`src/rtl/key_pkg.sv`:
```
// Shared definitions for the key input path (debouncer, click counter).
//   click_state_t  : click counter FSM states.
//   window_cycles  : converts a time window in microseconds to clock cycles.
package key_pkg;

  typedef enum logic {
    IDLE  = 1'b0,
    COUNT = 1'b1
  } click_state_t;

  function automatic int unsigned window_cycles(input int unsigned freq_mhz,
                                                input int unsigned window_us);
    return freq_mhz * window_us;
  endfunction

endpackage

```
`src/rtl/key_click_counter_if.sv`:
```
// Press-strobe in / click-event out bundle of the click counter.
//   key_pressed_stb_i : one-cycle press strobe (from debouncer)
//   click_cnt_o       : size of the completed group (valid with click_valid_o)
//   click_valid_o     : one-cycle strobe, group completed
//   busy_o            : a group is currently open
// master: upstream / consumer side; slave: the click counter itself.
interface key_click_counter_if
  import key_pkg::*;
#(
  parameter int CNT_W = 2
);
  logic             key_pressed_stb_i;
  logic [CNT_W-1:0] click_cnt_o;
  logic             click_valid_o;
  logic             busy_o;

  modport master (
    output key_pressed_stb_i,
    input  click_cnt_o,
    input  click_valid_o,
    input  busy_o
  );

  modport slave (
    input  key_pressed_stb_i,
    output click_cnt_o,
    output click_valid_o,
    output busy_o
  );
endinterface

```
`src/rtl/key_click_counter.sv`:
```
// Groups debounced key presses that arrive within WINDOW_US of each other into
// one click event (single/double/triple...) and reports the group size.
// Ports:
//   clk_i : clock
//   rst_i : asynchronous active-high reset
//   bus   : key_click_counter_if.slave (strobe in; count, valid, busy out)
// A group closes either when the window after its last press expires
// (click_cnt_o = presses so far) or immediately when MAX_CLICKS is reached.
module key_click_counter
  import key_pkg::*;
#(
  parameter int CLK_FREQ_MHZ = 100,
  parameter int WINDOW_US    = 300000,
  parameter int MAX_CLICKS   = 3
) (
  input  logic                 clk_i,
  input  logic                 rst_i,
  key_click_counter_if.slave   bus
);

  localparam int W       = int'(window_cycles(CLK_FREQ_MHZ, WINDOW_US));
  localparam int CNT_W   = $clog2(MAX_CLICKS + 1);
  localparam int TIMER_W = $clog2(W);

  if (W < 2) begin : g_chk_window
    $error("key_click_counter: window must be at least 2 cycles");
  end
  if (MAX_CLICKS < 2) begin : g_chk_max
    $error("key_click_counter: MAX_CLICKS must be at least 2");
  end

  click_state_t       state_q,       state_d;
  logic [CNT_W-1:0]   cnt_q,         cnt_d;
  logic [TIMER_W-1:0] timer_q,       timer_d;
  logic [CNT_W-1:0]   click_cnt_q,   click_cnt_d;
  logic               click_valid_q, click_valid_d;

  always_comb begin
    state_d       = state_q;
    cnt_d         = cnt_q;
    timer_d       = timer_q;
    click_cnt_d   = click_cnt_q;
    click_valid_d = 1'b0;

    unique case (state_q)
      IDLE: begin
        if (bus.key_pressed_stb_i) begin
          cnt_d   = CNT_W'(1);
          timer_d = '0;
          state_d = COUNT;
        end
      end

      COUNT: begin
        // A press always wins over a coinciding timeout: it is counted and
        // the window restarts.
        if (bus.key_pressed_stb_i) begin
          if (cnt_q == CNT_W'(MAX_CLICKS - 1)) begin
            click_cnt_d   = CNT_W'(MAX_CLICKS);
            click_valid_d = 1'b1;
            state_d       = IDLE;
          end else begin
            cnt_d   = cnt_q + CNT_W'(1);
            timer_d = '0;
          end
        end else if (timer_q == TIMER_W'(W - 1)) begin
          click_cnt_d   = cnt_q;
          click_valid_d = 1'b1;
          state_d       = IDLE;
        end else begin
          timer_d = timer_q + TIMER_W'(1);
        end
      end

      default: state_d = IDLE;
    endcase
  end

  always_ff @(posedge clk_i or posedge rst_i) begin
    if (rst_i) begin
      state_q       <= IDLE;
      cnt_q         <= '0;
      timer_q       <= '0;
      click_cnt_q   <= '0;
      click_valid_q <= 1'b0;
    end else begin
      state_q       <= state_d;
      cnt_q         <= cnt_d;
      timer_q       <= timer_d;
      click_cnt_q   <= click_cnt_d;
      click_valid_q <= click_valid_d;
    end
  end

  assign bus.click_cnt_o   = click_cnt_q;
  assign bus.click_valid_o = click_valid_q;
  assign bus.busy_o        = (state_q == COUNT);

endmodule

```
`src/flat_wrapper.sv`:
```
// flat-port wrapper written by rule: the top's interface ports become plain ports
module key_click_counter_flat import key_pkg::*;
#(
  parameter int CLK_FREQ_MHZ = 100,
  parameter int WINDOW_US    = 300000,
  parameter int MAX_CLICKS   = 3
)
  (clk_i, rst_i, bus_key_pressed_stb_i, bus_click_cnt_o, bus_click_valid_o, bus_busy_o);
  key_click_counter_if #(.CNT_W(($clog2((3) + 1)))) bus_i ();
  input  logic clk_i;
  input  logic rst_i;
  input wire logic [$bits(bus_i.key_pressed_stb_i)-1:0] bus_key_pressed_stb_i;
  output wire logic [$bits(bus_i.click_cnt_o)-1:0] bus_click_cnt_o;
  output wire logic [$bits(bus_i.click_valid_o)-1:0] bus_click_valid_o;
  output wire logic [$bits(bus_i.busy_o)-1:0] bus_busy_o;
  assign bus_i.key_pressed_stb_i = bus_key_pressed_stb_i;
  assign bus_click_cnt_o = bus_i.click_cnt_o;
  assign bus_click_valid_o = bus_i.click_valid_o;
  assign bus_busy_o = bus_i.busy_o;
  key_click_counter #(.CLK_FREQ_MHZ(CLK_FREQ_MHZ), .WINDOW_US(WINDOW_US), .MAX_CLICKS(MAX_CLICKS)) u_core (.clk_i(clk_i), .rst_i(rst_i), .bus(bus_i));
endmodule
```
`config.mk`:
```
export PLATFORM = ihp-sg13g2
export DESIGN_NAME = key_click_counter_flat
export DESIGN_NICKNAME = d
export VERILOG_FILES = /design/src/rtl/key_pkg.sv /design/src/rtl/key_click_counter_if.sv /design/src/rtl/key_click_counter.sv /design/src/flat_wrapper.sv
export SDC_FILE = /design/constraint.sdc
export NUM_CORES = 1
export LEC_CHECK = 0
export BUFFER_PORTS_ARGS = -buffer_cell sg13g2_buf_4
export CORE_UTILIZATION = 33
export DETAILED_ROUTE_END_ITERATION = 16
export GPL_TIMING_DRIVEN = 0
export PLACE_DENSITY_LB_ADDON = 0.1
export SYNTH_ARGS = -nofsm -noshare
export SYNTH_HDL_FRONTEND = slang
export SYNTH_SLANG_ARGS = --single-unit
```
`constraint.sdc`:
```
create_clock -name clk_i -period 1.54 [get_ports clk_i]
set_input_delay 0.462 -clock clk_i [delete_from_list [all_inputs] [get_ports clk_i]]
set_output_delay 0.462 -clock clk_i [all_outputs]
set_load 0.01 [all_outputs]
```
; Word level (Yosys, flattened, before mapping)
; Cells that the tools add are included.
[totals]
rom_bits = 0
ram_bits = 0
mem_count = 0
reg_bits = 31
latchBits = 0
output_inout_bits = 4
wordCells = 41
input_bits = 3
[classes]
muxes = 21
order_cmp = 0
multipliers = 0
n_bitwise = 1
n_reduce_logical = 4
n_addsub = 2
n_div = 0
shift = 0
eq_ne = 8
[op_table]
columns = cell, n
row1 = $mux W25, 4
row2 = $pmux W25 S2, 1
row3 = $add A25 B1 Y25 const B, 1
row4 = $eq A25 B25 Y1 const B, 1
row5 = $mux W2, 6
row6 = $reduce_and A3 Y1, 3
row7 = $mux W1, 8
row8 = $ne A2 B2 Y1 const B, 3
row9 = $ne A3 B3 Y1 const B, 2
row10 = $pmux W2 S2, 1
row11 = $add A2 B1 Y2 const B, 1
row12 = $eq A2 B2 Y1 const B, 1
row13 = $ne A2 B1 Y1 const B, 1
row14 = $pmux W1 S2, 1
row15 = $reduce_bool A2 Y1, 1
row16 = $not A1 Y1, 1

; Logic depth before layout (Yosys ltp)
; Gate-level depths: netlist (run 1).
[logic_depth]
word_depth = 4
depth_mapped = 7
ltp_nobuf = 5

; Worst setup path before layout (run 1)
; No wires, ideal clock.
[synth_path]
kind = in2reg
startpoint = input bus_key_pressed_stb_i
endpoint = register u_core.timer_q[20]
path_buffers = 1
setup_slack_ns = 0.249
setup_time_ns = 0.122
t_required_ns = 1.418
arrival_ns = 1.169
path_stages = 6
path_cell_list = nand3b_1 -> nor3_1 -> buf_2 -> nand4_1 -> xor2_1 -> nor2_1
[synth_via]
elab_chain_cells = 2
elab_cells_between_ends = 6
cone_classes = 3 x eq/ne / 2 x mux / 1 x reduce/logical
[synth_rtl]
columns = element, line_no
row1 = start: declaration, flat_wrapper.sv:12  ; input wire logic [$bits(bus_i.key_pressed_stb_i)-1:0] bus_key_pressed_stb_i;
row2 = $ne A3 B3 Y1 (no source line) (tied with other cells), -
row3 = $reduce_and A3 Y1 (no source line) / $pmux W25 S2 (equally long branches), -
row4 = end signal: assignment, key_click_counter.sv:89  ; timer_q <= timer_d;
row5 = end: declaration, key_click_counter.sv:34  ; logic [TIMER_W-1:0] timer_q, timer_d;
; Several ways; a longest one is shown, not always the timed one.
; A chain may end at the register's enable or synchronous reset.

; Worst setup path in the final report (run 1)
[layout_path]
startpoint = register u_core.state_q (netlist: u_core.bus.busy_o)
endpoint = register u_core.timer_q[11]
[layout_via]
elab_chain_cells = 3
elab_cells_between_ends = 6
cone_classes = 3 x eq/ne / 1 x mux / 1 x bitwise / 1 x reduce/logical
[layout_rtl]
columns = element, line_no
row1 = start: declaration, key_click_counter.sv:32  ; click_state_t state_q, state_d;
row2 = start signal: assignment, key_click_counter.sv:87  ; state_q <= state_d;
row3 = $not A1 Y1, key_click_counter.sv:45  ; unique case (state_q)
row4 = $ne A2 B2 Y1 (no source line), -
row5 = $reduce_and A3 Y1 (no source line), -
; Several ways; a longest one is shown, not always the timed one.

==> results.yml, run 1 <==
run_status:
  status: "finished, final reports clean"
global_routing:
  grt_pass1_vias: 1396
  antenna_found_initial: 0
  grt_util_all_layers: 0.0461
  grt-ovfl-total: 0
  grt_pass1_wl_mm: 8.50
  grt_max_degree: 9
cells_and_area:
  finalInstanceArea_mm2: 0.00338
  diodes: 0
  final_common_cell: "dfrbpq_1"
  syn2layout_area_growth_pct: 13.7
  fin_nets: 216
  final_cell_mix: "31 x dfrbpq_1, 22 x nor2_1, 20 x buf_1, 17 x buf_4, 16 x inv_1"
  drive_above_1_share: 0.132
setup_path:
  critPathKind: "reg2reg"
  cp-start-kind: "flip-flop"
  r2r_slack_ps: 80
  crit_path_end_kind: "flip-flop"
  r2r_start: "u_core.bus.busy_o$_DFF_PP0_"
  required_ps: 1650
  reg2reg_to: "u_core.timer_q[11]$_DFFE_PP0P_"
  crit_fanout: 8
  r2r_cells: 12
  worstPathArrival_ps: 1580
route:
  drt_first_pass_iters: 4
  drtIter0Drc: 38
  wl_metal3_mm: 2.21
  dr_total_vias: 1321
  routed-wl-metal4_um: 65
  drc: 0
  routed_wl_mm: 5.22
  wire_per_inst_um: 24.6
  via_per_inst: 6.23
  antenna_left: 0
  wl_metal2_mm: 2.94
power_and_ir_drop:
  power.density_mw_per_mm2: 530
  worst_ir_drop_vdd_v: 0.00374
  p_leak_nw: 336
synthesis:
  ys_seq_elements: 31
  syn_area_mm2: 0.00297
  ys_seq_area_frac: 0.511
  synth_cells: 176
  muxShareOfSynthArea: 0.0244
  synth_fp_nets: 179
  synth-simple-area-share: 0.289
  synth_compound_area_frac: 0.0543
  synth_xor_area_frac: 0.0683
  synth_comb_area_leader: "simple AND/OR/NAND/NOR gates"
  yosysWarnings: 1
  yosysUniqueCellTypes: 30
  ys.flop_type: "dfrbpq_1"
  synth.avg_cell_area_um2: 16.9
floorplan:
  core_mm2: 0.00858
  initial_core_util: 0.347
  die_w_um: 130
  num_rows: 24
  die_h_um: 130
  die_area_mm2: 0.0169
  ios: 7
  taps: 0
min_path:
  whs_endpoint: "u_core.timer_q[24]$_DFFE_PP0P_"
  hold_start: "u_core.timer_q[24]$_DFFE_PP0P_"
  holdCritPathClass: "reg2reg"
  hold_depth: 1
cts:
  clkTransAtPathRegs_ps: 40
  cts_buffers: 9
  clock_sink_count: 31
  cts_buffer_depth: 2
  cts_max_level: 3
  cts_tree: "done"
  clk_latency_ps: 230
  ctsRootBufferMaster: "buf_4"
  ctsHoldBuffers: 0
sta:
  setup_tns_ps: 0
  finalSetupViolCount: 0
  fin_crit_ps: 1460
  skew_ps: 4.70
  finalHoldViolCount: 0
  worst_pin_slew_ps: 239
  timing.fmax_mhz: 683
  drv_fanout: 0
  post-route-period-util: 0.950
  finalMaxSlewViolations: 0
  max_slew_margin: 0.905
place:
  place_area_mm2: 0.00314
  gp_congestion: 0.454
  dpl.hpwl_mm: 3.82
  io_buffer_count: 6
job:
  cap_viol_max_count: 0
state kept, by name, indices dropped and copies added, names as in the netlist:
name,count
u_core.timer_q,25
u_core.bus.click_cnt_o,2
u_core.bus.click_valid_o,1
u_core.cnt_q,2
u_core.bus.busy_o,1
cell usage after synthesis, types with 2 or more instances:
cell / instances / area, µm²
and4_1: 8 / 116
o21ai_1: 8 / 72.6
nand4_1: 10 / 109
nor3_1: 5 / 45.4
nor2_1: 22 / 160
or2_1: 2 / 18.1
nand3b_1: 4 / 50.8
nand2_1: 9 / 65.3
dfrbpq_1: 31 / 1520
nand3_1: 11 / 99.8
a21oi_1: 4 / 36.3
xor2_1: 8 / 116
xnor2_1: 6 / 87.1
and2_1: 7 / 63.5
and3_1: 2 / 25.4
inv_1: 15 / 81.6
buf_1: 4 / 29.0
mux2_1: 4 / 72.6
nor4_1: 5 / 54.4
stage by stage:
stage | worst slack (ps) | total power, mW | utilization | hold slack, ps | cells
global route | -23.7 | 1.87 | 0.394 | 331 | 212
CTS | 5.63 | 1.81 | 0.387 | 311 | 207
finish | 76.4 | 1.79 | 0.394 | 305 | 212
floorplan | 249 | 1.32 | - | 271 | 176
detailed placement | -189 | 1.39 | 0.366 | 301 | 193
global placement | 5.81 | 1.38 | 0.357 | 293 | 182
layout make-up:
| cell class | instances | area [µm²] |
|---|---|---|
| clock inverters | 1 | 5.44 |
| fillers | 554 | 5200 |
| inverters | 15 | 81.6 |
| clock buffers | 9 | 131 |
| multi-input cells | 123 | 1320 |
| plain buffers | 7 | 76.2 |
| flip-flops and latches | 31 | 1520 |
| repair buffers | 26 | 245 |
critical path: stages (launching register included):
cell	delay [ps]
dfrbpq_1	200
buf_8	80
buf_2	110
nand3b_1	140
buf_1	100
buf_1	60
buf_1	60
buf_1	60
buf_1	80
nor3_2	120
and4_1	200
xnor2_1	90
nor2_1	40
report_power, final:
group | total (mW) | internal, mW | switching (mW)
sequential | 1.19 | 1.16 | 0.0334
combinational | 0.185 | 0.0885 | 0.0965
clock | 0.413 | 0.215 | 0.198
total | 1.79 | 1.46 | 0.328
how the worst max path moves through the flow:
stage,start,to,slack [ps],depth (start not counted)
global placement,bus_key_pressed_stb_i,u_core.timer_q[20]$_DFFE_PP0P_,6,7
detailed placement,bus_key_pressed_stb_i,u_core.timer_q[21]$_DFFE_PP0P_,-190,8
global route,u_core.bus.busy_o$_DFF_PP0_,u_core.timer_q[21]$_DFFE_PP0P_,-20,10
CTS,u_core.bus.busy_o$_DFF_PP0_,u_core.timer_q[13]$_DFFE_PP0P_,6,11
finish,u_core.bus.busy_o$_DFF_PP0_,u_core.timer_q[11]$_DFFE_PP0P_,80,12
floorplan,bus_key_pressed_stb_i,u_core.timer_q[20]$_DFFE_PP0P_,250,6
layer usage:
| metal | GRT usage | share of wire | vias to the layer above |
|---|---|---|---|
| Metal5 | 0 | 0 | - |
| Metal1 | - | - | 709 |
| Metal2 | 0.119 | 0.56 | 593 |
| Metal3 | 0.0712 | 0.42 | 19 |
| Metal4 | 0 | 0.012 | 0 |
cells by family after synthesis:
logic type      Yosys count
compound gates           16
xor+xnor                 14
buf+inv                  22
flops                    31
mux                       4
simple gates             89
timing repair:
| item | 4_1_cts | 5_1_grt |
|---|---|---|
| pin swaps | 2 | 5 |
| gates cloned | 0 | 0 |
| resized for setup | 3 | 4 |
| setup buffers | 4 | 5 |
| endpoints found under the setup margin | 8 | 17 |
No activity file was read; power rests on OpenSTA's default activity.
==> run 2, diff against run 1 <==
--- a/config.mk
+++ b/config.mk
@@ -6,10 +6,11 @@
 export NUM_CORES = 1
 export LEC_CHECK = 0
 export BUFFER_PORTS_ARGS = -buffer_cell sg13g2_buf_4
+export CORE_MARGIN = 20
 export CORE_UTILIZATION = 33
 export DETAILED_ROUTE_END_ITERATION = 16
 export GPL_TIMING_DRIVEN = 0
-export PLACE_DENSITY_LB_ADDON = 0.1
+export PLACE_DENSITY = 0.51
 export SYNTH_ARGS = -nofsm -noshare
 export SYNTH_HDL_FRONTEND = slang
 export SYNTH_SLANG_ARGS = --single-unit
==> run 2 against run 1 <==
Effect of this change:
- critical path depth fell by 5
- clock power fell by 4%
- clock-buffer cell count did not move
- design area fell by 2.5%
- routed wire length fell by 4.5%
- highest routed layer unchanged
- core utilization fell by 0.99 points
- clock skew barely moved
- first-iteration DRC count fell by 13%
- maximum frequency rose by 2.0%
==> results.yml, run 2 (synthesis gave the netlist of run 1 again) <==
run_status:
  status: "finished, final reports clean"
cells_and_area:
  top_register: "u_core.timer_q"
  final_cell_mix: "31 x dfrbpq_1, 22 x nor2_1, 16 x inv_1, 16 x buf_4, 14 x buf_1"
  diodes: 0
  utilization: 0.384
  drive_above_1_share: 0.118
  syn2layout_area_growth_pct: 10.8
  final_common_cell: "dfrbpq_1"
  n_fill_cell: 548
  largest_reg_flops: 25
  fin_nets: 208
setup_path:
  r2r_slack_ps: 110
  critPathKind: "reg2reg"
  cp-start-kind: "flip-flop"
  crit_path_end_kind: "flip-flop"
  r2r_cells: 7
  crit_fanout: 8
  worstPathArrival_ps: 1540
  required_ps: 1650
sta:
  timing.fmax_mhz: 697
  worst_pin_slew_ps: 267
  fin_crit_ps: 1430
  drv_fanout: 0
  skew_ps: 4.54
  finalSetupViolCount: 0
  rsz0062_at_grt: "false"
  max_slew_margin: 0.893
  finalMaxSlewViolations: 0
  worst_hold_slack_ps: 303
  post-route-period-util: 0.932
  finalHoldViolCount: 0
place:
  dpl.hpwl_mm: 3.69
  io_buffer_count: 6
  gp_congestion: 0.456
cts:
  ctsRootBufferMaster: "buf_4"
  clk_latency_ps: 220
  ctsHoldBuffers: 0
  cts_buffers: 9
  cts_max_level: 3
  clock_sink_count: 31
  clkTransAtPathRegs_ps: 40
  cts_buffer_depth: 2
  cts_tree: "done"
floorplan:
  die_w_um: 135
  taps: 0
  initial_core_util: 0.347
  die_h_um: 135
  core_mm2: 0.00858
  die_area_mm2: 0.0182
  num_rows: 24
  ios: 7
route:
  drt_first_pass_iters: 4
  dr_total_vias: 1334
  wire_per_inst_um: 24.4
  drc: 0
  routed_wl_mm: 4.98
  drtIter0Drc: 33
  antenna_left: 0
  via_per_inst: 6.54
min_path:
  hold_depth: 1
  holdCritPathClass: "reg2reg"
power_and_ir_drop:
  p_leak_nw: 341
  worst_ir_drop_vdd_v: 0.00261
  power.density_mw_per_mm2: 539
global_routing:
  grt_max_degree: 9
  grt_pass1_wl_mm: 7.86
  grt_util_all_layers: 0.0403
  grt-ovfl-total: 0
  grt_pass1_vias: 1321
  antenna_found_initial: 0
job:
  cap_viol_max_count: 0
## run 2: cell types whose count changed in the layout (fill, tap and decap cells not counted), sizes merged
cell	before	now
buf	42	34
## run 2: final cells by class
cell class                      count  area, µm²  area share
Clock buffer                        9        131      0.0396
Timing Repair Buffer               18        178      0.0540
Inverter                           15       81.6      0.0248
Multi-Input combinational cell    123       1300       0.396
Clock inverter                      1       5.44     0.00165
Sequential cell                    31       1520       0.461
Buffer                              7       76.2      0.0231
## run 2: per-layer routing
metal	part of all wire	global-route usage	routed length [µm]	up-vias
Metal3	0.47	0.0674	2330	29
Metal4	0.032	0	157	0
Metal1	-	-	-	690
Metal2	0.50	0.0972	2490	615
Metal5	0	0	0	-
## run 2: per-stage QoR
stage                     instance area [µm²]  TNS [ps]  instances  total power, mW  worst slack, ps
after floorplan                          2970         0        176             1.32              249
after global placement                   3060         0        182             1.38             6.44
after detailed placement                 3130      -705        192             1.39             -120
after CTS                                3280         0        202             1.79             43.9
after global routing                     3290         0        204             1.84             8.11
final                                    3290         0        204             1.78              105
## run 2: where the power goes
| part | internal [mW] | switching [mW] |
|---|---|---|
| registers | 1.16 | 0.0348 |
| clock network | 0.215 | 0.182 |
| logic | 0.0874 | 0.0977 |
## run 2: repair_timing
action / in CTS / in global routing
hold endpoints to repair: 0 / 0
setup buffers: 0 / 2
pin swaps: 1 / 1
gates resized for setup: 2 / 1
endpoints found under the setup margin: 6 / 7
## run 2: worst paths after layout
| kind | startpoint | end |
|---|---|---|
| worst min register to register | u_core.timer_q[24]$_DFFE_PP0P_ | u_core.timer_q[24]$_DFFE_PP0P_ |
| max in group asynchronous | rst_i | u_core.timer_q[9]$_DFFE_PP0P_ |
| worst min-delay path | u_core.timer_q[24]$_DFFE_PP0P_ | u_core.timer_q[24]$_DFFE_PP0P_ |
| worst max register to register | u_core.timer_q[2]$_DFFE_PP0P_ | u_core.timer_q[1]$_DFFE_PP0P_ |
| min in group asynchronous | rst_i | u_core.timer_q[8]$_DFFE_PP0P_ |
| worst max-delay path | u_core.timer_q[2]$_DFFE_PP0P_ | u_core.timer_q[1]$_DFFE_PP0P_ |
## run 2: worst max-delay path, stage by stage (launching register included)
cell	delay, ps
dfrbpq_1	210
and4_2	240
and4_1	180
nand4_1	180
buf_4	130
buf_1	140
nand3_1	80
mux2_1	170
